**src/rtl/umul_bi_seq.sv**
```systemverilog
// Sequencer for one bipolar unary multiplier: load B, stream A, count ones.
// Optional UMUL_BI_SEQ_SIGNED_EN adds the two's complement bipolar result.
module umul_bi_seq #(
  parameter int BITWIDTH = 8
) (
  input  logic                iClk,
  input  logic                iRstN,
  input  logic                iStart,
  input  logic [BITWIDTH-1:0] iOpA,
  input  logic [BITWIDTH-1:0] iOpB,
  output logic                oReady,
  output logic                oA,
  output logic [BITWIDTH-1:0] oB,
  output logic                oLoadB,
  output logic                oClr,
  input  logic                iMult,
  output logic                oDone,
`ifdef UMUL_BI_SEQ_SIGNED_EN
  output logic [BITWIDTH+1:0] oResultBi,
`endif
  output logic [BITWIDTH:0]   oCount
);

  typedef enum logic [1:0] {
    IDLE,
    LOAD,
    RUN,
    DONE
  } state_t;

  state_t              state;
  logic [BITWIDTH-1:0] op_a;
  logic [BITWIDTH-1:0] op_b;
  logic [BITWIDTH-1:0] cnt;
  logic [BITWIDTH-1:0] cnt_nxt;
  logic                last;
  logic [BITWIDTH:0]   count_nxt;

  // van der Corput index: bit-reversed run counter
  function automatic logic [BITWIDTH-1:0] bitrev(
    input logic [BITWIDTH-1:0] v
  );
    logic [BITWIDTH-1:0] r;
    r = '0;
    for (int i = 0; i < BITWIDTH; i++) begin
      r[i] = v[BITWIDTH-1-i];
    end
    return r;
  endfunction

  assign cnt_nxt   = cnt + 1'b1;
  assign last      = &cnt;
  assign count_nxt = oCount + {{BITWIDTH{1'b0}}, iMult};
  assign oB        = op_b;

`ifdef UMUL_BI_SEQ_SIGNED_EN
  localparam logic [BITWIDTH+1:0] RES_MIN =
    {2'b11, {BITWIDTH{1'b0}}};
  localparam logic [BITWIDTH+1:0] RES_OFS =
    {2'b01, {BITWIDTH{1'b0}}};
`endif

  always_ff @(posedge iClk or negedge iRstN) begin
    if (!iRstN) begin
      state  <= IDLE;
      op_a   <= '0;
      op_b   <= '0;
      cnt    <= '0;
      oReady <= 1'b1;
      oA     <= 1'b0;
      oLoadB <= 1'b0;
      oClr   <= 1'b0;
      oDone  <= 1'b0;
      oCount <= '0;
`ifdef UMUL_BI_SEQ_SIGNED_EN
      oResultBi <= RES_MIN;
`endif
    end else begin
      unique case (state)
        IDLE: begin
          if (iStart) begin
            op_a   <= iOpA;
            op_b   <= iOpB;
            cnt    <= '0;
            oCount <= '0;
`ifdef UMUL_BI_SEQ_SIGNED_EN
            oResultBi <= RES_MIN;
`endif
            oReady <= 1'b0;
            oLoadB <= 1'b1;
            oClr   <= 1'b1;
            state  <= LOAD;
          end
        end
        LOAD: begin
          oLoadB <= 1'b0;
          oClr   <= 1'b0;
          oA     <= op_a > bitrev(cnt);
          state  <= RUN;
        end
        RUN: begin
          oCount <= count_nxt;
`ifdef UMUL_BI_SEQ_SIGNED_EN
          oResultBi <= {count_nxt, 1'b0} - RES_OFS;
`endif
          cnt <= cnt_nxt;
          if (last) begin
            oA    <= 1'b0;
            oDone <= 1'b1;
            state <= DONE;
          end else begin
            oA <= op_a > bitrev(cnt_nxt);
          end
        end
        DONE: begin
          oDone  <= 1'b0;
          oReady <= 1'b1;
          state  <= IDLE;
        end
      endcase
    end
  end

endmodule

```
**config.mk**
```make
export PLATFORM = ihp-sg13g2
export DESIGN_NAME = umul_bi_seq
export DESIGN_NICKNAME = d
export VERILOG_FILES = /design/src/rtl/umul_bi_seq.sv
export SDC_FILE = /design/constraint.sdc
export NUM_CORES = 1
export LEC_CHECK = 0
export ABC_AREA = 1
export BUFFER_PORTS_ARGS = -buffer_cell sg13g2_buf_4
export CORE_MARGIN = 20
export CORE_UTILIZATION = 50
export DETAILED_ROUTE_END_ITERATION = 7
export PLACE_DENSITY = 0.78
export REMOVE_ABC_BUFFERS = 1
export SLEW_MARGIN = 20
export SYNTH_ARGS = -nofsm -noshare
export SYNTH_HDL_FRONTEND = slang
export SYNTH_SLANG_ARGS = --single-unit
export TNS_END_PERCENT = 1
```
**constraint.sdc**
```tcl
create_clock -name iClk -period 1.2 [get_ports iClk]
set_input_delay 0.18 -clock iClk [delete_from_list [all_inputs] [get_ports iClk]]
set_output_delay 0.18 -clock iClk [all_outputs]
set_load 0.01 [all_outputs]
```
# After elaboration in Yosys (flattened, before gate mapping)
# Cells that the tools add are included.
# totals
inputBits	20
mem_count	0
output_inout_bits	22
latchBits	0
ram_bits	0
romBits	0
regBits	39
# classes
bitwise	0
addsub	2
multipliers	0
n_eq_ne	5
reduce_logical	13
div	0
mux	15
shifts	0
magnitude_cmp	2
# ops
operator	count
one-hot mux 9 bit (2 select lines)	1
greater-than comparator 8 bit	2
one-hot mux 8 bit (2 select lines)	1
AND reduction 2 bit	6
nonzero test 2 bit	5
adder 9 x 1 -> 9 bit	1
2-to-1 mux 9 bit	1
adder 8 x 1 -> 8 bit, second input constant	1
2-to-1 mux 8 bit	1
one-hot mux 1 bit (2 select lines)	4
one-hot mux 2 bit (4 select lines)	1
AND reduction 8 bit	1
equality test 2 bit, second input constant	2
2-to-1 mux 1 bit	4
2-to-1 mux 2 bit	2
!= test 2 bit, second input constant	2
equality test 2 x 1 -> 1 bit, second input constant	1
zero test 2 bit	1

# Logic depth before layout (Yosys ltp)
# Gate-level depths: netlist (run 1).
# depth
ltp_word	4
ltp_mapped	15

# Least setup slack after synthesis (run 1)
# Ideal clock, no wire load.
# synth_path
kind	reg-to-reg
from	register cnt[1]
to	register oA
required_ns	1.078
arrival_ns	1.026
setup_slack_ns	0.052
period_less_slack_ns	1.148
stages_incl_launch_ff	14
path_cell_list	dfrbpq_1 > nand3_1 > nor3_2 > nand3_1 > nand2_2 > nand3_1 > nand2_2 > nand2_2 > nand2_2 > nand2_2 > nand2_2 > nand2_2 > nand2_2 > a21oi_2
# synth_via
elab_chain_cells	4
# synth_rtl
element	line_no	rtl
start: declaration	34	logic [BITWIDTH-1:0] cnt;
start signal: assignment	106	cnt <= cnt_nxt;
adder 8 x 1 -> 8 bit	51	assign cnt_nxt = cnt + 1'b1;
greater-than comparator 8 bit	112	oA <= op_a > bitrev(cnt_nxt);
2-to-1 mux 1 bit	107	if (last) begin
one-hot mux 1 bit (2 select lines) (*)	79	unique case (state)
end signal: assignment	98	oA <= op_a > bitrev(cnt);
end signal: assignment	112	
end: declaration	12	output logic oA,
# Every way passes the cells marked *; elsewhere a longest branch is shown, timed or not.
# A chain may end at the register's enable or synchronous reset.

# Final worst setup path (run 1)
# Same ends and word-level chain as after synthesis.

==> flow_metrics.env, run 1 <==
export IMPL_area_growth_pct=27.4
export IMPL_yosysWarnings=1
export IMPL_setup_viol_count_final=1
export IMPL_chipHeight_um=125
export IMPL_multi_input_area_um2=1450
export IMPL_cts_tree="built"
export IMPL_grt_max_degree=9
export IMPL_drive_above_1_share=0.241
export IMPL_drcViolationCount=0
export IMPL_ys_ff_latch=39
export IMPL_r2r_end="oA"
export IMPL_grt_overflow_total=0
export IMPL_violations="setup timing"
export IMPL_ir_drop_v=0.00910
export IMPL_drv_fanout=0
export IMPL_syn_inst=240
export IMPL_worst_r2r_cell_count=10
export IMPL_fin_ws_ns=-0.0641
export IMPL_endpoint="oA"
export IMPL_die_area_um2=15600
export IMPL_clk_latency_ns=0.22
export IMPL_cp_end_kind="flop"
export IMPL_worst_pin_slew_ns=0.245
export IMPL_vias=1759
export IMPL_syn_area_per_cell_um2=15.1
export IMPL_p_leak_nw=159
export IMPL_cp_cell_sequence="buf_1 > xnor2_1 > o21ai_1 > o21ai_1 > a21oi_1 > nand3_1 > nor3_2 > a21oi_1 > nand2_2 > a21oi_2"
export IMPL_root_buffer="buf_4"
export IMPL_fin_util=0.686
export IMPL_cts_buffers=9
export IMPL_rrSetupSlack_ns=-0.06
export IMPL_cap_violations=0
export IMPL_max_freq_mhz=791
export IMPL_startpoint="cnt[1]"
export IMPL_design_portCount=42
export IMPL_clk_pin_slew_worst_paths_ns=0.04
export IMPL_finalMaxSlewViolations=0
export IMPL_routed_wl_um=6690
export IMPL_tns_ns=-0.0641
export IMPL_critPathKind="reg -> reg"
export IMPL_status="finished with violations"
export IMPL_finalHoldViolations=0
export IMPL_core_area_um2=6710
export IMPL_start_util=0.539
export IMPL_cp_num_buf_inv=1
export IMPL_drtIter0Drc=76
export IMPL_timing_rr_start="cnt[1]"
export IMPL_crit_fanout=4
export IMPL_vias_per_cell=5.50
export IMPL_rows=21
export IMPL_max_stage_delay_ns=0.19
export IMPL_register_area_um2=1910
export IMPL_wl_per_cell_um=20.9
export IMPL_yosys_cell_types_count=22
export IMPL_clk_path_buf_depth=2
export IMPL_die_w_um=125
export IMPL_period_share=1.05
export IMPL_grt_pass1_vias=1804
export IMPL_cp_top_family="compound AO/OA/AOI/OAI gates"
export IMPL_antenna_found_initial=0
export IMPL_worstPathRequired_ns=1.30
export IMPL_mostFrequentLayoutCell="buf_4"
export IMPL_drtPass1Iterations=4
export IMPL_max_slew_margin_rel=0.902
export IMPL_syn_area_um2=3610
export IMPL_globalRouteTotalUtil=0.0621
export IMPL_clock_skew_ns=0.00615
export IMPL_worstPathArrival_ns=1.37
export IMPL_numClockSinks=39
export IMPL_antenna_left=0
export IMPL_cp_slowest_cell="dfrbpq_2"
export IMPL_rsz0062_at_grt="yes"
export IMPL_hold_class="in -> reg"
export IMPL_h_tree_depth=3
export IMPL_antennaDiodeCount=0
export IMPL_layout_common_cells="51 x buf_4, 43 x inv_1, 37 x nand2_1, 37 x dfrbpq_1, 28 x buf_1"
export IMPL_grt_pass1_wl_um=11000
export IMPL_fin_nets=341
export IMPL_pwr_density_cell_nw_per_um2=1090
export IMPL_layout_min_cycle_time_ns=1.26
export IMPL_io_buffers=41
export IMPL_yosysSeqAreaShare=0.529
export IMPL_start_kind="flop"
export IMPL_gp_congestion=0.513
export IMPL_cp_depth=10
export IMPL_dp_hpwl_um=5210
export IMPL_fillers=336
export IMPL_num_tap_cells=0
report_power, final:
part,total [W],switching (W),internal [W]
Clock,0.000560,0.000283,0.000277
Sequential,0.00261,0.000187,0.00243
Combinational,0.00183,0.000989,0.000846
Total,0.00501,0.00146,0.00355
cells by family (layout without fill, tap and decap cells):
group | Yosys count | after routing | share of synthesized area
flip-flops | 39 | 39 | 0.529
multiplexers | 9 | 9 | 0.0452
buffers and inverters | 47 | 127 | 0.0733
AND/OR/NAND/NOR | 93 | 93 | 0.216
XOR/XNOR | 2 | 2 | 0.00804
AO/OA/AOI/OAI | 50 | 50 | 0.129
layer usage:
layer | global-route usage | wire length [µm] | vias to the layer above
Metal1 | - | - | 972
Metal2 | 0.157 | 3520 | 746
Metal3 | 0.0987 | 3000 | 41
Metal4 | 0 | 170 | 0
Metal5 | 0 | 0 | -
worst register-to-register path, stage delays in order, from the launching register on:
cell and delay [ns]:
dfrbpq_2 0.19, buf_1 0.10, xnor2_1 0.13, o21ai_1 0.07, o21ai_1 0.07, a21oi_1 0.10
nand3_1 0.15, nor3_2 0.14, a21oi_1 0.10, nand2_2 0.05, a21oi_2 0.04
how the worst min path moves through the flow:
stage / endpoint / start / cells after the start / slack (ns)
6_report: op_a[2] / iOpA[2] / 3 / 0.12
5_1_grt: op_a[7] / iOpA[7] / 3 / 0.10
4_1_cts: op_a[2] / iOpA[2] / 3 / 0.11
3_5_place_dp: oDone / oDone / 2 / 0.29
3_3_place_gp: oDone / oDone / 2 / 0.28
2_1_floorplan: cnt[0] / iRstN / 0 / 0.28
synthesized netlist by cell type:
library cell   n  share of area
a21oi_2        1         0.0040
nand2_2       10          0.030
nand2_1       38          0.076
nand2b_1       1         0.0025
xnor2_1        2         0.0080
buf_1          4         0.0080
nor3_1         3         0.0075
nor2_2         2         0.0060
dfrbpq_1      39           0.53
mux2_1         9          0.045
inv_1         42          0.063
inv_2          1         0.0020
and2_1         1         0.0025
nor3_2         1         0.0045
nand4_1        2         0.0060
nor4_1         1         0.0030
nand3_1       12          0.030
o21ai_1       27          0.068
a21oi_1       19          0.048
nor2b_2        2         0.0070
nor2_1        20          0.040
a22oi_1        3         0.0090
area by class of cell:
class                      instances  share of cell area
inverter                          43              0.0513
multi-input combinational        154               0.315
clock inverter                     1             0.00118
timing repair buffer              74               0.188
sequential                        39               0.416
clock buffer                       9              0.0284
timing repair:
item                                   CTS  global route
gates cloned                             0             0
pin swaps                                2             0
setup endpoints to repair                1             4
setup buffers                            1             0
endpoints found under the hold margin    0             0
hold buffers                             0             0
resized for setup                        2             3
metrics by stage:
| stage | instances | total power (W) | hold slack (ns) | instance area, µm² | setup WS [ns] |
|---|---|---|---|---|---|
| 4_1_cts | 320 | 0.00502 | 0.112 | 4590 | -0.0472 |
| 3_5_place_dp | 309 | 0.00443 | 0.292 | 4440 | -0.0595 |
| 5_1_grt | 320 | 0.00533 | 0.104 | 4600 | -0.164 |
| 3_3_place_gp | 309 | 0.00438 | 0.275 | 4440 | -0.00135 |
| 6_report | 320 | 0.00501 | 0.120 | 4600 | -0.0641 |
| 2_1_floorplan | 236 | 0.00364 | 0.277 | 3580 | -0.283 |
state kept, by name, summed over array words and instances, names as in the netlist:
| signal | flops |
|---|---|
| cnt | 8 |
| oA | 1 |
| oB | 8 |
| oClr | 1 |
| oCount | 9 |
| oDone | 1 |
| oReady | 1 |
| op_a | 8 |
| state | 2 |
(Power assumes the default switching activity.)
==> run 2, diff against run 1 <==
Settings changed: RECOVER_POWER from default to 25.
==> flow_metrics.env, run 2 (synthesized netlist as in run 1, its figures left out) <==
export IMPL_status="finished with violations"
export IMPL_violations="setup timing"
export IMPL_grt_overflow_total=0
export IMPL_dp_hpwl_um=5210
export IMPL_numClockSinks=39
export IMPL_clk_latency_ns=0.22
export IMPL_layout_common_cells="50 x buf_4, 43 x inv_1, 37 x nand2_1, 37 x dfrbpq_1, 29 x buf_1"
export IMPL_max_slew_margin_rel=0.902
export IMPL_antenna_left=0
export IMPL_grt_max_degree=9
export IMPL_worst_pin_slew_ns=0.246
export IMPL_pwr_density_cell_nw_per_um2=1090
export IMPL_wl_per_cell_um=20.9
export IMPL_fillers=337
export IMPL_ir_drop_v=0.00910
export IMPL_root_buffer="buf_4"
export IMPL_p_leak_nw=159
export IMPL_period_share=1.05
export IMPL_setup_viol_count_final=1
export IMPL_area_growth_pct=27.2
export IMPL_h_tree_depth=3
export IMPL_rows=21
export IMPL_worstPathArrival_ns=1.37
export IMPL_clock_skew_ns=0.00615
export IMPL_cp_slowest_cell="dfrbpq_2"
export IMPL_hold_class="in -> reg"
export IMPL_multi_input_area_um2=1450
export IMPL_cp_end_kind="flop"
export IMPL_grt_pass1_wl_um=11000
export IMPL_worst_r2r_cell_count=10
export IMPL_largest_reg_flops=9
export IMPL_drv_fanout=0
export IMPL_cp_cell_sequence="buf_1 > xnor2_1 > o21ai_1 > o21ai_1 > a21oi_1 > nand3_1 > nor3_2 > a21oi_1 > nand2_2 > a21oi_2"
export IMPL_drcViolationCount=0
export IMPL_start_kind="flop"
export IMPL_min_path_cells=3
export IMPL_placed_cell_area_um2=4440
export IMPL_start_util=0.539
export IMPL_drtPass1Iterations=4
export IMPL_cts_tree="built"
export IMPL_vias=1760
export IMPL_antennaDiodeCount=0
export IMPL_num_tap_cells=0
export IMPL_cts_buffers=9
export IMPL_clk_path_buf_depth=2
export IMPL_max_freq_mhz=791
export IMPL_drtIter0Drc=76
export IMPL_io_buffers=41
export IMPL_vias_per_cell=5.50
export IMPL_rsz0062_at_grt="yes"
export IMPL_cap_violations=0
export IMPL_register_area_um2=1910
export IMPL_cp_top_family="compound AO/OA/AOI/OAI gates"
export IMPL_clk_pin_slew_worst_paths_ns=0.04
export IMPL_antenna_found_initial=0
export IMPL_worstPathRequired_ns=1.30
export IMPL_stdcell_count=320
export IMPL_cp_num_buf_inv=1
export IMPL_die_area_um2=15600
export IMPL_grt_pass1_vias=1804
export IMPL_fin_util=0.685
export IMPL_die_w_um=125
export IMPL_regMostFlops="oCount"
export IMPL_fin_nets=341
export IMPL_routed_wl_um=6680
export IMPL_cp_depth=10
export IMPL_place_worst_setup_slack_ns=-0.0595
export IMPL_critPathKind="reg -> reg"
export IMPL_fin_area_um2=4590
export IMPL_core_area_um2=6710
export IMPL_chipHeight_um=125
export IMPL_finalHoldViolations=0
export IMPL_post_place_cells=309
export IMPL_layout_min_cycle_time_ns=1.26
export IMPL_max_stage_delay_ns=0.19
export IMPL_gp_congestion=0.513
export IMPL_globalRouteTotalUtil=0.0621
export IMPL_finalMaxSlewViolations=0
export IMPL_crit_fanout=4
export IMPL_fin_ws_ns=-0.0641
export IMPL_design_portCount=42
export IMPL_drive_above_1_share=0.238
export IMPL_mostFrequentLayoutCell="buf_4"
## run 2: changes by cell type in the layout (fill, tap and decap cells not counted)
cell and delta:
buf_4 -1, buf_1 +1
## run 2: final timing paths
check	from	end	slack [ns]
hold / removal	iOpA[2]	op_a[2]	0.12
setup reg to reg	cnt[1]	oA	-0.06
hold reg to reg	oDone	oDone	0.31
setup / recovery	cnt[1]	oA	-0.06
max in group asynchronous	iRstN	oCount[0]	0.62
min in group asynchronous	iRstN	cnt[0]	0.26
## run 2: through the flow
step / power [W] / setup TNS (ns) / hold WS, ns
4_1_cts: 0.00502 / -0.0472 / 0.112
3_3_place_gp: 0.00438 / -0.00135 / 0.275
2_1_floorplan: 0.00364 / -3.52 / 0.277
3_5_place_dp: 0.00443 / -0.0823 / 0.292
5_1_grt: 0.00533 / -0.197 / 0.104
6_report: 0.00501 / -0.0641 / 0.120
## run 2: what timing repair did
item / CTS / global route
setup endpoints to repair: 1 / 4
setup buffers: 1 / 0
pin swaps: 2 / 0
hold buffers: 0 / 0
cloned: 0 / 0
resized for setup: 2 / 3
endpoints found under the hold margin: 0 / 0
## run 2: final cells by class
class,instances,area share
Clock inverter,1,0.00118
Sequential cell,39,0.417
Timing Repair Buffer,74,0.186
Clock buffer,9,0.0284
Multi-Input combinational cell,154,0.316
Inverter,43,0.0513
## run 2: layer usage
layer   routed length (µm)  vias up  global-route usage  share of wire
Metal1                   -      972                   -              -
Metal2                3520      747               0.157           0.53
Metal3                3000       41              0.0987           0.45
Metal4                 170        0                   0          0.025
Metal5                   0        -                   0              0
## run 2: where the power goes
group | internal, W | switching, W
combinational | 0.000845 | 0.000989
clock | 0.000277 | 0.000283
sequential | 0.00243 | 0.000187
total | 0.00355 | 0.00146
## run 2: worst register-to-register path, delay by kind of cell, from the launching register on
family / cells / stage delay (ns)
simple gates: 3 / 0.34
buf+inv: 1 / 0.10
compound gates: 5 / 0.38
flops: 1 / 0.19
xor+xnor: 1 / 0.13
==> run 3, diff against run 2 <==
Settings changed: CTS_CLUSTER_DIAMETER from default to 60, PLACE_DENSITY 0.78 to 0.88.
==> flow_metrics.env, run 3 (synthesized netlist as in run 1, its figures left out) <==
export IMPL_layout_min_cycle_time_ns=1.37
export IMPL_fin_area_um2=4660
export IMPL_cp_cell_sequence="nand3_1 > nor3_2 > nand4_1 > nand3_1 > nand2_2 > nor3_1 > a21oi_1 > nand2_2 > a21oi_2"
export IMPL_stdcell_count=327
export IMPL_worstHoldStart="iOpA[2]"
export IMPL_violations="setup timing"
export IMPL_p_int_w=0.00359
export IMPL_vias=1847
export IMPL_crit_fanout=4
export IMPL_cts_hold_buf=0
export IMPL_hold_class="in -> reg"
export IMPL_wl_metal3_um=3090
export IMPL_post_place_cells=310
export IMPL_numClockSinks=39
export IMPL_regMostFlops="oCount"
export IMPL_die_w_um=125
export IMPL_setup_viol_count_final=1
export IMPL_worstPathRequired_ns=1.32
export IMPL_comb_power_share=0.377
export IMPL_pwr_density_cell_nw_per_um2=1100
export IMPL_place_worst_setup_slack_ns=-0.0355
export IMPL_worst_pin_slew_ns=0.222
export IMPL_clkPwrFrac=0.111
export IMPL_clock_skew_ns=0.00674
export IMPL_clk_latency_ns=0.23
export IMPL_layout_common_cells="50 x buf_4, 42 x inv_1, 37 x dfrbpq_1"
export IMPL_cts_tree="built"
export IMPL_core_area_um2=6710
export IMPL_dp_hpwl_um=5350
export IMPL_max_stage_delay_ns=0.20
export IMPL_io_buffers=41
export IMPL_vias_per_cell=5.65
export IMPL_antenna_found_initial=0
export IMPL_h_tree_depth=3
export IMPL_gp_congestion=0.517
export IMPL_cts_buffers=9
export IMPL_fin_nets=348
export IMPL_start_kind="flop"
export IMPL_worstPathArrival_ns=1.48
export IMPL_fillers=327
export IMPL_grt_max_degree=9
export IMPL_mostFrequentLayoutCell="buf_4"
export IMPL_switching_share=0.299
export IMPL_startpoint="cnt[1]"
export IMPL_tns_ns=-0.167
export IMPL_period_share=1.14
export IMPL_finalHoldViolations=0
export IMPL_chipHeight_um=125
export IMPL_drive_above_1_share=0.245
export IMPL_critPathKind="reg -> reg"
export IMPL_p_sw_w=0.00153
export IMPL_max_slew_margin_rel=0.911
export IMPL_ir_drop_v=0.0162
export IMPL_wl_metal4_um=323
export IMPL_root_buffer="buf_4"
export IMPL_grt_overflow_total=0
export IMPL_p_seq_frac=0.512
export IMPL_register_area_um2=1910
export IMPL_clk_pin_slew_worst_paths_ns=0.04
export IMPL_routed_wl_um=7150
export IMPL_timing_rr_start="cnt[1]"
export IMPL_wl_per_cell_um=21.9
export IMPL_rows=21
export IMPL_rsz0062_at_grt="yes"
export IMPL_largest_reg_flops=9
export IMPL_drtPass1Iterations=4
export IMPL_die_area_um2=15600
export IMPL_finalMaxSlewViolations=0
export IMPL_num_tap_cells=0
export IMPL_status="finished with violations"
export IMPL_antennaDiodeCount=0
export IMPL_drtIter0Drc=106
export IMPL_area_growth_pct=28.9
export IMPL_placed_cell_area_um2=4450
export IMPL_design_portCount=42
export IMPL_antenna_left=0
export IMPL_clk_path_buf_depth=2
export IMPL_multi_input_area_um2=1460
export IMPL_max_freq_mhz=731
export IMPL_grt_pass1_vias=1834
export IMPL_finalPower_w=0.00512
export IMPL_cap_violations=0
export IMPL_drcViolationCount=0
export IMPL_p_leak_nw=158
export IMPL_start_util=0.539
export IMPL_cp_end_kind="flop"
export IMPL_drv_fanout=0
export IMPL_grt_pass1_wl_um=11500
export IMPL_globalRouteTotalUtil=0.0666
export IMPL_cp_slowest_cell="dfrbpq_2"
export IMPL_fin_ws_ns=-0.167
export IMPL_wl_metal2_um=3740
## run 3: changes by cell type in the layout (fill, tap and decap cells not counted), sizes merged
cell	change
buf	+7
## run 3: final cells by class
type,count,share of cell area
sequential,39,0.411
multi-input combinational,154,0.314
clock buffer,9,0.0280
inverter,43,0.0510
clock inverter,1,0.00117
timing repair buffer,81,0.195
## run 3: layer usage
layer	GRT usage	vias up	share of wire
Metal5	0	-	0
Metal4	0	0	0.045
Metal3	0.102	52	0.43
Metal2	0.173	814	0.52
Metal1	-	981	-
## run 3: critical path, delay by kind of cell, from the launching register on
kind | cells | cell delay, ns
simple gates | 7 | 0.89
flops | 1 | 0.20
compound gates | 2 | 0.18
## run 3: worst paths after layout
check / end / slack, ns / depth (start not counted)
worst max-delay path: oA / -0.17 / 9
worst min-delay path: op_a[2] / 0.11 / 3
worst max register to register: oA / -0.17 / 9
worst min register to register: oDone / 0.29 / 2
max in group asynchronous: oB[2] / 0.63 / 2
min in group asynchronous: oCount[0] / 0.28 / 1
## run 3: stage by stage
stage / util / hold slack (ns)
floorplan: - / 0.277
global placement: 0.663 / 0.274
detailed placement: 0.663 / 0.285
CTS: 0.686 / 0.104
global route: 0.695 / 0.0891
finish: 0.695 / 0.111
## run 3: power groups by stage
stage | logic (W) | clock network (W) | registers, W
after detailed placement | 0.00181 | 0 | 0.00263
after floorplan | 0.000983 | 0 | 0.00266
after global routing | 0.00212 | 0.000634 | 0.00266
after CTS | 0.00185 | 0.000582 | 0.00262
after global placement | 0.00175 | 0 | 0.00262
final | 0.00193 | 0.000568 | 0.00262
## run 3: timing repair
item | 4_1_cts | 5_1_grt
pin swaps | 1 | 8
setup buffers | 2 | 5
gates resized for setup | 1 | 9
endpoints found under the hold margin | 0 | 0
endpoints found under the setup margin | 1 | 5
